--- src/rtl/fpmul_arbiter_if.sv ---
// Requester / multiplier / result bundle for the shared FP multiplier arbiter.
interface fpmul_arbiter_if #(
  parameter int unsigned NREQ = 4,
  parameter int unsigned IDW  = 2
);
  logic [NREQ-1:0]      req_valid;
  logic [32*NREQ-1:0]   req_a;
  logic [32*NREQ-1:0]   req_b;
  logic [NREQ-1:0]      req_ready;
  logic [31:0]          mul_A;
  logic [31:0]          mul_B;
  logic [31:0]          mul_out;
  logic                 res_valid;
  logic [IDW-1:0]       res_id;
  logic [31:0]          res_data;
  logic [IDW+4:0]       inflight;

  // Requester side plus the multiplier product feeding back in.
  modport master (
    output req_valid, req_a, req_b, mul_out,
    input  req_ready, mul_A, mul_B, res_valid, res_id, res_data, inflight
  );

  // Arbiter side.
  modport slave (
    input  req_valid, req_a, req_b, mul_out,
    output req_ready, mul_A, mul_B, res_valid, res_id, res_data, inflight
  );
endinterface

--- src/rtl/fpmul_arbiter.sv ---
// Round-robin sharing of one fixed-latency pipelined FP multiplier among NREQ requesters.
// Each issued operand pair carries a requester tag down a no-stall pipeline so the
// product comes back labelled with its owner, in issue order.
module fpmul_arbiter #(
  parameter int unsigned NREQ = 4,
  parameter int unsigned LAT  = 3,
  parameter int unsigned IDW  = 2
) (
  input  logic           clk,
  input  logic           rst,
  fpmul_arbiter_if.slave io_bus
);

  localparam int unsigned CntW = IDW + 5;

  // State
  logic [IDW-1:0]  r_ptr;
  logic [31:0]     r_mul_a;
  logic [31:0]     r_mul_b;
  logic            r_tag_v  [LAT+1];
  logic [IDW-1:0]  r_tag_id [LAT+1];
  logic            r_res_valid;
  logic [IDW-1:0]  r_res_id;
  logic [31:0]     r_res_data;
  logic [CntW-1:0] r_inflight;

  // Combinational
  logic            w_xfer;
  logic [IDW-1:0]  w_gnt_id;
  logic [NREQ-1:0] w_grant;
  logic [31:0]     w_op_a;
  logic [31:0]     w_op_b;
  logic [IDW-1:0]  w_ptr_d;
  logic [CntW-1:0] w_inflight_d;
  int unsigned     w_dist;
  int unsigned     w_best;

  // Pick the valid requester closest to ptr going upward (mod NREQ); none while in reset.
  always_comb begin
    w_xfer   = 1'b0;
    w_gnt_id = '0;
    w_best   = NREQ;
    w_dist   = 0;
    for (int unsigned i = 0; i < NREQ; i++) begin
      w_dist = (i + NREQ - 32'(r_ptr)) % NREQ;
      if (io_bus.req_valid[i] && (w_dist < w_best)) begin
        w_best   = w_dist;
        w_gnt_id = IDW'(i);
        w_xfer   = 1'b1;
      end
    end
    if (rst) begin
      w_xfer = 1'b0;
    end
  end

  // One-hot grant and operand select for the winner.
  always_comb begin
    w_grant = '0;
    w_op_a  = '0;
    w_op_b  = '0;
    for (int unsigned i = 0; i < NREQ; i++) begin
      if (w_xfer && (w_gnt_id == IDW'(i))) begin
        w_grant[i] = 1'b1;
        w_op_a     = io_bus.req_a[32*i +: 32];
        w_op_b     = io_bus.req_b[32*i +: 32];
      end
    end
  end

  // Next pointer is one past the winner, wrapping at NREQ-1.
  always_comb begin
    w_ptr_d = r_ptr;
    if (w_xfer) begin
      w_ptr_d = (32'(w_gnt_id) == NREQ - 1) ? '0 : w_gnt_id + IDW'(1);
    end
  end

  // Issue adds one, a tag leaving the last stage (result being captured) removes one.
  always_comb begin
    w_inflight_d = r_inflight;
    if (w_xfer && !r_tag_v[LAT]) begin
      w_inflight_d = r_inflight + CntW'(1);
    end else if (!w_xfer && r_tag_v[LAT]) begin
      w_inflight_d = r_inflight - CntW'(1);
    end
  end

  // Pointer and multiplier operand registers; operands hold when nothing is issued.
  always_ff @(posedge clk or posedge rst) begin
    if (rst) begin
      r_ptr   <= '0;
      r_mul_a <= '0;
      r_mul_b <= '0;
    end else begin
      r_ptr <= w_ptr_d;
      if (w_xfer) begin
        r_mul_a <= w_op_a;
        r_mul_b <= w_op_b;
      end
    end
  end

  // Tag pipeline: stage LAT lines up with the cycle mul_out carries that operation's product.
  always_ff @(posedge clk or posedge rst) begin
    if (rst) begin
      for (int unsigned i = 0; i <= LAT; i++) begin
        r_tag_v[i]  <= 1'b0;
        r_tag_id[i] <= '0;
      end
    end else begin
      r_tag_v[0]  <= w_xfer;
      r_tag_id[0] <= w_gnt_id;
      for (int unsigned i = 1; i <= LAT; i++) begin
        r_tag_v[i]  <= r_tag_v[i-1];
        r_tag_id[i] <= r_tag_id[i-1];
      end
    end
  end

  // Result capture; id and data hold between results.
  always_ff @(posedge clk or posedge rst) begin
    if (rst) begin
      r_res_valid <= 1'b0;
      r_res_id    <= '0;
      r_res_data  <= '0;
    end else begin
      r_res_valid <= r_tag_v[LAT];
      if (r_tag_v[LAT]) begin
        r_res_id   <= r_tag_id[LAT];
        r_res_data <= io_bus.mul_out;
      end
    end
  end

  // Outstanding-operation counter.
  always_ff @(posedge clk or posedge rst) begin
    if (rst) begin
      r_inflight <= '0;
    end else begin
      r_inflight <= w_inflight_d;
    end
  end

  assign io_bus.req_ready = w_grant;
  assign io_bus.mul_A     = r_mul_a;
  assign io_bus.mul_B     = r_mul_b;
  assign io_bus.res_valid = r_res_valid;
  assign io_bus.res_id    = r_res_id;
  assign io_bus.res_data  = r_res_data;
  assign io_bus.inflight  = r_inflight;

endmodule
--- src/flat_wrapper.sv ---
// flat-port wrapper written by rule: the top's interface ports become plain ports
module fpmul_arbiter_flat 
#(
  parameter int unsigned NREQ = 4,
  parameter int unsigned LAT  = 3,
  parameter int unsigned IDW  = 2
)
  (clk, rst, io_bus_req_valid, io_bus_req_a, io_bus_req_b, io_bus_mul_out, io_bus_req_ready, io_bus_mul_A, io_bus_mul_B, io_bus_res_valid, io_bus_res_id, io_bus_res_data, io_bus_inflight);
  fpmul_arbiter_if #(.NREQ(NREQ), .IDW(IDW)) io_bus_i ();
  input  logic clk;
  input  logic rst;
  input wire logic [$bits(io_bus_i.req_valid)-1:0] io_bus_req_valid;
  input wire logic [$bits(io_bus_i.req_a)-1:0] io_bus_req_a;
  input wire logic [$bits(io_bus_i.req_b)-1:0] io_bus_req_b;
  input wire logic [$bits(io_bus_i.mul_out)-1:0] io_bus_mul_out;
  output wire logic [$bits(io_bus_i.req_ready)-1:0] io_bus_req_ready;
  output wire logic [$bits(io_bus_i.mul_A)-1:0] io_bus_mul_A;
  output wire logic [$bits(io_bus_i.mul_B)-1:0] io_bus_mul_B;
  output wire logic [$bits(io_bus_i.res_valid)-1:0] io_bus_res_valid;
  output wire logic [$bits(io_bus_i.res_id)-1:0] io_bus_res_id;
  output wire logic [$bits(io_bus_i.res_data)-1:0] io_bus_res_data;
  output wire logic [$bits(io_bus_i.inflight)-1:0] io_bus_inflight;
  assign io_bus_i.req_valid = io_bus_req_valid;
  assign io_bus_i.req_a = io_bus_req_a;
  assign io_bus_i.req_b = io_bus_req_b;
  assign io_bus_i.mul_out = io_bus_mul_out;
  assign io_bus_req_ready = io_bus_i.req_ready;
  assign io_bus_mul_A = io_bus_i.mul_A;
  assign io_bus_mul_B = io_bus_i.mul_B;
  assign io_bus_res_valid = io_bus_i.res_valid;
  assign io_bus_res_id = io_bus_i.res_id;
  assign io_bus_res_data = io_bus_i.res_data;
  assign io_bus_inflight = io_bus_i.inflight;
  fpmul_arbiter #(.NREQ(NREQ), .LAT(LAT), .IDW(IDW)) u_core (.clk(clk), .rst(rst), .io_bus(io_bus_i));
endmodule
--- config.mk ---
export PLATFORM = asap7
export DESIGN_NAME = fpmul_arbiter_flat
export DESIGN_NICKNAME = d
export VERILOG_FILES = /design/src/rtl/fpmul_arbiter_if.sv /design/src/rtl/fpmul_arbiter.sv /design/src/flat_wrapper.sv
export SDC_FILE = /design/constraint.sdc
export NUM_CORES = 1
export LEC_CHECK = 0
export BUFFER_PORTS_ARGS = -buffer_cell BUFx2_ASAP7_75t_R
export CORE_ASPECT_RATIO = 2
export CORE_MARGIN = 0.75
export CORE_UTILIZATION = 49
export CORNER = BC
export DETAILED_ROUTE_END_ITERATION = 8
export PLACE_DENSITY_LB_ADDON = 0.15
export SYNTH_ARGS = -nofsm -noshare
export SYNTH_HDL_FRONTEND = slang
export SYNTH_SLANG_ARGS = --single-unit
--- constraint.sdc ---
# times in ps, capacitances in fF
create_clock -name clk -period 492 [get_ports clk]
set_clock_uncertainty 20 [all_clocks]
set_input_delay 0 -clock clk [delete_from_list [all_inputs] [get_ports clk]]
set_output_delay 0 -clock clk [all_outputs]
set_load 1 [all_outputs]
# ---- After elaboration in Yosys (flattened, before gate mapping)
# Index checks and enable logic that the tools add are counted.
dict set report classes {
  add_sub_neg 7
  n_lt_le_gt_ge 4
  n_eq_ne 3
  mux 26
  reduce_logical 14
}
# cell n
set op_table {}
lappend op_table {{32-bit two-way mux} 8}
lappend op_table {{7-bit two-way mux} 2}
lappend op_table {{1-bit logical AND} 10}
lappend op_table {{1-bit two-way mux} 10}
lappend op_table {{2-bit by 3-bit < comparator with 1-bit output} 3}
lappend op_table {{3-bit two-way mux} 3}
lappend op_table {{7-bit by 1-bit adder with 7-bit output (second input constant)} 1}
lappend op_table {{7-bit by 1-bit subtractor with 7-bit output (second input constant)} 1}
lappend op_table {{2-bit two-way mux} 3}
lappend op_table {{2-bit equality test (second input constant)} 2}
lappend op_table {{1-bit by 2-bit subtractor with 2-bit output (first input constant)} 2}
lappend op_table {{2-bit subtractor (first input constant)} 2}
lappend op_table {{2-bit by 3-bit < comparator with 1-bit output (second input constant)} 1}
lappend op_table {{2-bit by 1-bit adder with 2-bit output (second input constant)} 1}
lappend op_table {{2-bit by 1-bit equality test with 1-bit output (second input constant)} 1}
lappend op_table {{1-bit zero test} 2}
lappend op_table {{2-bit zero test} 1}
lappend op_table {{2-bit nonzero test} 1}
dict set report totals {
  ff_bits 120
  input_bits 294
  out_inout_bits 110
}

# ---- Depth between registers and ports, before layout
# Gate-level depths: netlist of the first run.
dict set report logic_depth {
  depth_word 19
  depth_mapped 13
  depth_no_buf 12
}

# ---- Worst setup path after synthesis of the first run
# OpenSTA, ideal clock, no wires.
dict set report synth_path {
  path_type {in2reg}
  start {in rst}
  end {reg u_core.r_mul_b[25] (netlist: u_core.io_bus.mul_B[25])}
  setup_ps 5.3
  arrival_time_ps 384.8
  t_required_ps 466.7
  path_slack_ps 81.9
  cell_stages 6
  cell_sequence {INVx1 > AND2x2 > BUFx2 > BUFx2 > AO221x1 > OA22x2}
}
dict set report synth_via {
  elab_chain_len 6
  word_cells_on_any_way 9
}
# element line_no
set synth_lines {}
lappend synth_lines {{start, declared} flat_wrapper.sv:11} ;# input logic rst;
lappend synth_lines {{1-bit two-way mux (*)} fpmul_arbiter.sv:52} ;# if (rst) begin
lappend synth_lines {{1-bit logical AND} fpmul_arbiter.sv:63} ;# if (w_xfer && (w_gnt_id == IDW'(i))) begin
lappend synth_lines {{32-bit two-way mux (4 in series)} fpmul_arbiter.sv:63}
lappend synth_lines {{end signal, assigned} fpmul_arbiter.sv:99} ;# r_mul_b <= w_op_b;
lappend synth_lines {{end, declared} fpmul_arbiter.sv:19} ;# logic [31:0] r_mul_b;
# Every way passes the cells marked *; elsewhere a longest branch is shown, timed or not.
# A chain may end at the register's enable or synchronous reset.

# ---- Worst setup path in the final report of the first run
dict set report layout_path {
  start {reg u_core.r_ptr[1]}
  end {reg u_core.r_mul_a[22] (netlist: u_core.io_bus.mul_A[22])}
}
dict set report layout_via {
  elab_chain_len 19
  word_cells_on_any_way 35
}
# element line_no
set layout_lines {}
lappend layout_lines {{start, declared} fpmul_arbiter.sv:17} ;# logic [IDW-1:0] r_ptr;
lappend layout_lines {{start signal, assigned} fpmul_arbiter.sv:96} ;# r_ptr <= w_ptr_d;
lappend layout_lines {{1-bit by 2-bit subtractor with 2-bit output} fpmul_arbiter.sv:45} ;# w_dist = (i + NREQ - 32'(r_ptr)) % NREQ;
lappend layout_lines {{2-bit by 3-bit < comparator with 1-bit output} fpmul_arbiter.sv:46} ;# if (io_bus.req_valid[i] && (w_dist < w_best)) begin
lappend layout_lines {{1-bit logical AND} fpmul_arbiter.sv:46}
lappend layout_lines {{3-bit two-way mux} fpmul_arbiter.sv:46}
lappend layout_lines {{2-bit by 3-bit < comparator with 1-bit output} fpmul_arbiter.sv:46}
lappend layout_lines {{1-bit logical AND} fpmul_arbiter.sv:46}
lappend layout_lines {{3-bit two-way mux} fpmul_arbiter.sv:46}
lappend layout_lines {{2-bit by 3-bit < comparator with 1-bit output} fpmul_arbiter.sv:46}
lappend layout_lines {{1-bit logical AND} fpmul_arbiter.sv:46}
lappend layout_lines {{3-bit two-way mux} fpmul_arbiter.sv:46}
lappend layout_lines {{2-bit by 3-bit < comparator with 1-bit output} fpmul_arbiter.sv:46}
lappend layout_lines {{1-bit logical AND} fpmul_arbiter.sv:46}
lappend layout_lines {{1-bit two-way mux or 2-bit two-way mux (tied branches)} fpmul_arbiter.sv:46}
lappend layout_lines {{1-bit two-way mux or 2-bit zero test (tied branches)} {fpmul_arbiter.sv:52, fpmul_arbiter.sv:63}}
lappend layout_lines {{1-bit logical AND} fpmul_arbiter.sv:63}
lappend layout_lines {{32-bit two-way mux (4 in series)} fpmul_arbiter.sv:63}
lappend layout_lines {{end signal, assigned} fpmul_arbiter.sv:98} ;# r_mul_a <= w_op_a;
lappend layout_lines {{end, declared} fpmul_arbiter.sv:18} ;# logic [31:0] r_mul_a;
# Several ways; a longest one is shown, not always the timed one.

==> flow_summary.ini, run 1 <==
[critical_path]
worstSetupStartpointType = flop
critical_path_class = flop to flop
cp_common_cell = BUFx2
crit_required_ps = 519
crit_chain = INVx1, OAI21x1, BUFx6f, AND3x1, BUFx2, OA21x2, BUFx2, OA22x2, BUFx2, BUFx2, BUFx2
max_stage_delay_ps = 79
critical_path.top_delay_family = buffers and inverters
crit_slowest_cell = OAI21x1
crit_buf_inv = 7
end_kind = flop
critPathArrivalTime_ps = 402
crit_fanout = 36

[logic_synthesis]
yosysUniqueCellTypes = 30
synthCells = 768
ys_seq_area_frac = 0.424
syn_area_um2 = 107
synth_warnings = 1
ys_ff_latch = 120
avgSynthCellArea_um2 = 0.140

[sta]
layout_min_cycle_time_ps = 375
report.final.slew_viol_count = 0
rsz0062_at_grt = false
whs_ps = -29.0
hold_viol = 41
setup_viol = 0
setup_tns_ps = 0
slew_headroom = 0.342
worst_pin_slew_ps = 211
finalCritPeriodShare = 0.762
max_freq_mhz = 2670

[power_and_ir_drop]
vdd_drop_max_uv = 5070
p_leak_uw = 0.0970
power-per-cell-area_nw_per_um2 = 8170
power_uw = 1570

[floorplan]
io_pins = 404
initial_core_util = 0.496
die_h_um = 22.4
core_um2 = 217
fp.dieW_um = 12.0
dieArea_um2 = 268
rows = 77

[clock_network]
clockBufferDepth = 2
clock_latency_ps = 63
clk_pin_slew_ps = 13
cts_tree = done
cts_setup_buffers = 0
clkSinkCount = 120
cts_root_buf = BUFx4
numCtsBuffers = 17
htreeDepth = 4

[placement]
dp.cells = 1377
dpl.hpwl_um = 2220
gp_congestion = 0.569
io_buffer_count = 403
dpl_cell_area_um2 = 141

[outcome]
status = complete, but fails checks
violations = hold timing

[route]
drt_first_pass_iters = 4
drt_iter0_drc = 477
ant_nets = 0
avgRoutedWirePerCell_um = 2.30
wl_m2_um = 1150
wl_m4_um = 811
dr_wl_m3_um = 2420
wirelength_um = 4680
drc = 0
vias_per_cell = 6.78
via_count = 13796

[final_layout]
areaGrowthSynthToFinish_pct = 78.8
layoutNonFillerInstCount = 2036
design_area_um2 = 192
antenna_cells = 0
drive_gt1_frac = 0.701
fin_util = 0.886
fin_nets = 2166

[hold_path]
hold_class = primary input to flop

[global_routing]
grt_pass1_wl_um = 5330
grt.total_usage = 0.157
grt_max_degree = 121
grt_pass1_vias = 10907
overflow = 0

[run]
maxCapViolCount = 0
## registers in the layout, summed over array words and instances, names as in the netlist
register / flops
u_core.r_ptr: 2
u_core.io_bus.mul_B: 32
u_core.r_tag_id: 8
u_core.io_bus.res_valid: 1
u_core.io_bus.res_id: 2
u_core.io_bus.inflight: 7
u_core.io_bus.res_data: 32
u_core.io_bus.mul_A: 32
u_core.r_tag_v: 4
## kinds of logic (layout without fill, tap and decap cells)
group,Yosys count,in the layout,synth area share
AOI/OAI and AO/OA,313,313,0.349
xor gates and xnor gates,5,5,0.00747
adders and majority gates,3,3,0.00570
buffers and inverters,203,1198,0.112
DFF,120,120,0.424
other,1,120,0.000407
and+or+nand+nor,123,123,0.102
## path summary, 6_finish.rpt
kind / startpoint / endpoint / slack [ps] / cells after the start
worst min register to register: u_core.r_tag_id[4] / u_core.r_tag_id[2] / 11 / 1
worst min-delay path: io_bus_req_b[38] / u_core.io_bus.mul_B[6] / -29 / 5
min in group asynchronous: rst / u_core.io_bus.mul_A[9] / 6 / 8
worst max register to register: u_core.r_ptr[1] / u_core.io_bus.mul_A[22] / 117 / 11
worst max-delay path: u_core.r_ptr[1] / u_core.io_bus.mul_A[22] / 117 / 11
max in group asynchronous: rst / u_core.io_bus.mul_B[11] / 344 / 9
## report_power, final
part / total, uW / switching [uW] / internal (uW)
registers: 438 / 37.6 / 400
clock network: 418 / 179 / 239
logic: 712 / 303 / 409
total: 1570 / 520 / 1050
## synthesized netlist by cell type
cell         count  area (um2)
NOR3x1           1       0.160
AND3x1          69        6.04
NAND2x1          5       0.437
AND2x2          38        3.32
OAI22x1          1       0.146
AND4x1           3       0.306
NOR2x1           4       0.350
INVx3            1      0.0729
TIEHIx1          1      0.0437
AO221x1         67        9.77
AO21x1          38        3.32
OA211x2          1       0.117
XNOR2x2          5       0.802
OR5x1            1       0.117
BUFx2           61        4.45
AO21x2           1       0.102
BUFx6f          12        1.75
OA21x2         136        13.9
OR2x2            2       0.175
BUFx3            1      0.0875
DFFASRHQNx1    120        45.5
AOI21x1          1       0.117
INVx1          127        5.55
AOI221x1         1       0.204
BUFx4f           1       0.117
OA31x2           1       0.219
AOI211x1         1       0.175
FAx1             3       0.612
OA22x2          64        9.33
OAI21x1          1       0.117
## per-stage QoR
stage | worst slack (ps) | hold WS, ps
2_1_floorplan | 81.9 | -17.7
3_3_place_gp | 163 | -5.92
3_5_place_dp | 159 | -5.85
4_1_cts | 139 | -51.0
5_1_grt | 114 | -30.6
6_report | 117 | -29.0
## layout make-up
type,count,area (um2)
inverter,128,5.66
clock inverter,12,1.49
clock buffer,20,3.95
timing repair buffer,1038,75.9
tap,154,4.49
multi-input combinational,444,49.8
tie,120,5.25
sequential,120,45.5
fill,696,24.6
## worst reg2reg max path: stages, from the launching register on
cell and delay [ps]:
DFFASRHQNx1 63, INVx1 26, OAI21x1 80, BUFx6f 39
AND3x1 38, BUFx2 14, OA21x2 15, BUFx2 13
OA22x2 15, BUFx2 13, BUFx2 12, BUFx2 12
## layer usage
metal,up-vias,global-route usage,part of all wire
M7,-,0,0
M5,0,0.0626,0.063
M3,1777,0.337,0.52
M1,4783,-,-
M6,0,0,0
M4,303,0.0610,0.17
M2,6933,0.309,0.25
## placed cells by master, fill, tap and decap left out, types with 2 or more instances in the layout
master / instances
INVx1: 126
DFFASRHQNx1: 120
CKINVDCx5p33: 2
BUFx10: 16
AO21x1: 38
TIEHIx1: 120
OR2x2: 2
AND4x1: 3
NAND2x1: 5
AND3x1: 69
AO221x1: 67
INVx3: 8
OA22x2: 64
BUFx3: 6
BUFx6f: 2
OA21x2: 136
INVx5: 4
NOR2x1: 4
BUFx8: 2
XNOR2x2: 5
BUFx2: 1030
FAx1: 3
AND2x2: 38
## timing repair
action,4_1_cts,5_1_grt
hold buffers,284,343
endpoints found under the hold margin,222,221
gates resized for setup,0,0
No activity file was read; power rests on OpenSTA's default activity.
==> run 2, diff against run 1 <==
clock period = 370 ps   (was 492 ps; I/O delays follow)
==> run 2 against run 1 <==
- register-to-register slack got worse by 110 ps
- clock power increased by 39%
- core utilization increased by 0.26 points
- critical path depth did not move
- sequential cell count unchanged
- cell count increased by 0.29%
- the run still ends with hold timing unresolved
- critical endpoint is now u_core.io_bus.mul_B[18]
- cell area increased by 0.30%
- global-route usage about the same
- routed wire length barely moved
- via count about the same
- worst hold slack lost 0.57 ps
==> flow_summary.ini, run 2 (synthesis gave the netlist of run 1 again) <==
[critical_path]
critPathArrivalTime_ps = 391
crit_slowest_cell = DFFASRHQNx1
crit_required_ps = 398
end_kind = flop
critical_path_class = flop to flop
reg2reg_depth = 11
max_stage_delay_ps = 61
worstSetupStartpointType = flop
crit_fanout = 39
cp_common_cell = BUFx2
crit_chain = INVx1, OA21x2, BUFx6f, OA21x2, BUFx2, OA21x2, BUFx2, OA22x2, BUFx2, BUFx2, BUFx2

[route]
dr_wl_m3_um = 2410
ant_nets = 0
drt_iter0_drc = 472
avgRoutedWirePerCell_um = 2.29
drc = 0
drt_first_pass_iters = 5
wirelength_um = 4680
vias_per_cell = 6.75
via_count = 13785
wl_m4_um = 815
wl_m2_um = 1140

[power_and_ir_drop]
p_comb_frac = 0.448
seq_power_share = 0.276
p_clk_frac = 0.276
power-per-cell-area_nw_per_um2 = 10900
p_leak_uw = 0.0979
vdd_drop_max_uv = 7000
switching_share = 0.321
p_int_uw = 1430
switchingPower_uw = 677

[sta]
setup_ws_ps = 7.19
hold_viol = 51
report.final.slew_viol_count = 0
finalCritPeriodShare = 0.981
whs_ps = -29.6
layout_min_cycle_time_ps = 363
setup_viol = 0
setup_tns_ps = 0
rsz0062_at_grt = false
worst_pin_slew_ps = 214
slew_headroom = 0.332
max_freq_mhz = 2760

[clock_network]
clk_pin_slew_ps = 11
clkSinkCount = 120
cts_root_buf = BUFx4
clockBufferDepth = 2
htreeDepth = 4
cts_tree = done
hold_buffers = 284
cts_resized = 0
numCtsBuffers = 17
clock_latency_ps = 63
cts_setup_buffers = 0

[final_layout]
drive_gt1_frac = 0.702
layoutNonFillerInstCount = 2042
areaGrowthSynthToFinish_pct = 79.4
final_cell_mix = BUFx2, OA21x2, INVx1
fin_nets = 2172
final_common_cell = BUFx2
antenna_cells = 0

[global_routing]
grt_pass1_wl_um = 5350
overflow = 0
grt_pass1_vias = 10982
grt.total_usage = 0.157
grt_max_degree = 121

[floorplan]
io_pins = 404
fp.dieW_um = 12.0
rows = 77
initial_core_util = 0.496
core_um2 = 217
dieArea_um2 = 268
die_h_um = 22.4

[outcome]
status = complete, but fails checks
violations = hold timing

[hold_path]
hold_depth = 5
hold_class = primary input to flop

[placement]
dpl.hpwl_um = 2290
dp.cells = 1381
io_buffer_count = 403
preCtsSetupSlack_ps = 58.6
gp_congestion = 0.581

[run]
maxCapViolCount = 0
## run 2: cell count changes in the layout (fill, tap and decap cells not counted), moves of 2 or more
cell	before	now
INVx5	4	1
BUFx12	1	4
CKINVDCx5p33	2	0
BUFx6f	2	6
INVx4	0	3
BUFx2	1030	1033
## run 2: area by class of cell
type | instances | area, um2
timing repair buffer | 1044 | 76.6
multi-input combinational | 444 | 49.8
sequential | 120 | 45.5
fill | 708 | 24.1
inverter | 128 | 5.66
tie | 120 | 5.25
clock buffer | 23 | 4.55
tap | 154 | 4.49
clock inverter | 9 | 0.729
## run 2: routing by layer
metal	track usage	share of wire	vias up
M4	0.0762	0.17	317
M3	0.328	0.52	1767
M7	0	0.00086	-
M6	0.00247	0.0011	2
M2	0.300	0.24	6900
M5	0.0664	0.065	4
M1	-	-	4795
## run 2: power groups by stage
stage                     registers (uW)  logic [uW]  clock network (uW)
after floorplan                      577         478                   0
after global placement               584         652                   0
after detailed placement             585         657                   0
after CTS                            577         767                 577
after global routing                 585         970                 597
final                                582         945                 581
## run 2: critical path, delay by kind of cell, from the launching register on
family                 cells  cell delay [ps]
buffers and inverters      7              121
AOI/OAI and AO/OA          4              111
DFF                        1               61
## run 2: stage by stage
step / power [uW] / hold slack, ps / area, um2 / util
global placement: 1240 / -6.08 / 141 / 0.653
global route: 2150 / -32.8 / 193 / 0.889
detailed placement: 1240 / -5.90 / 141 / 0.653
CTS: 1920 / -50.6 / 167 / 0.773
floorplan: 1050 / -17.7 / 113 / -
finish: 2110 / -29.6 / 193 / 0.889
## run 2: path summary, 6_finish.rpt
path	slack (ps)	to	startpoint
hold / removal	-30	u_core.io_bus.mul_B[26]	io_bus_req_b[26]
max in group asynchronous	262	u_core.io_bus.inflight[5]	rst
hold reg to reg	9	u_core.r_tag_v[2]	u_core.r_tag_v[3]
min in group asynchronous	-3	u_core.io_bus.mul_A[18]	rst
setup reg to reg	7	u_core.io_bus.mul_B[18]	u_core.r_ptr[1]
setup / recovery	7	u_core.io_bus.mul_B[18]	u_core.r_ptr[1]
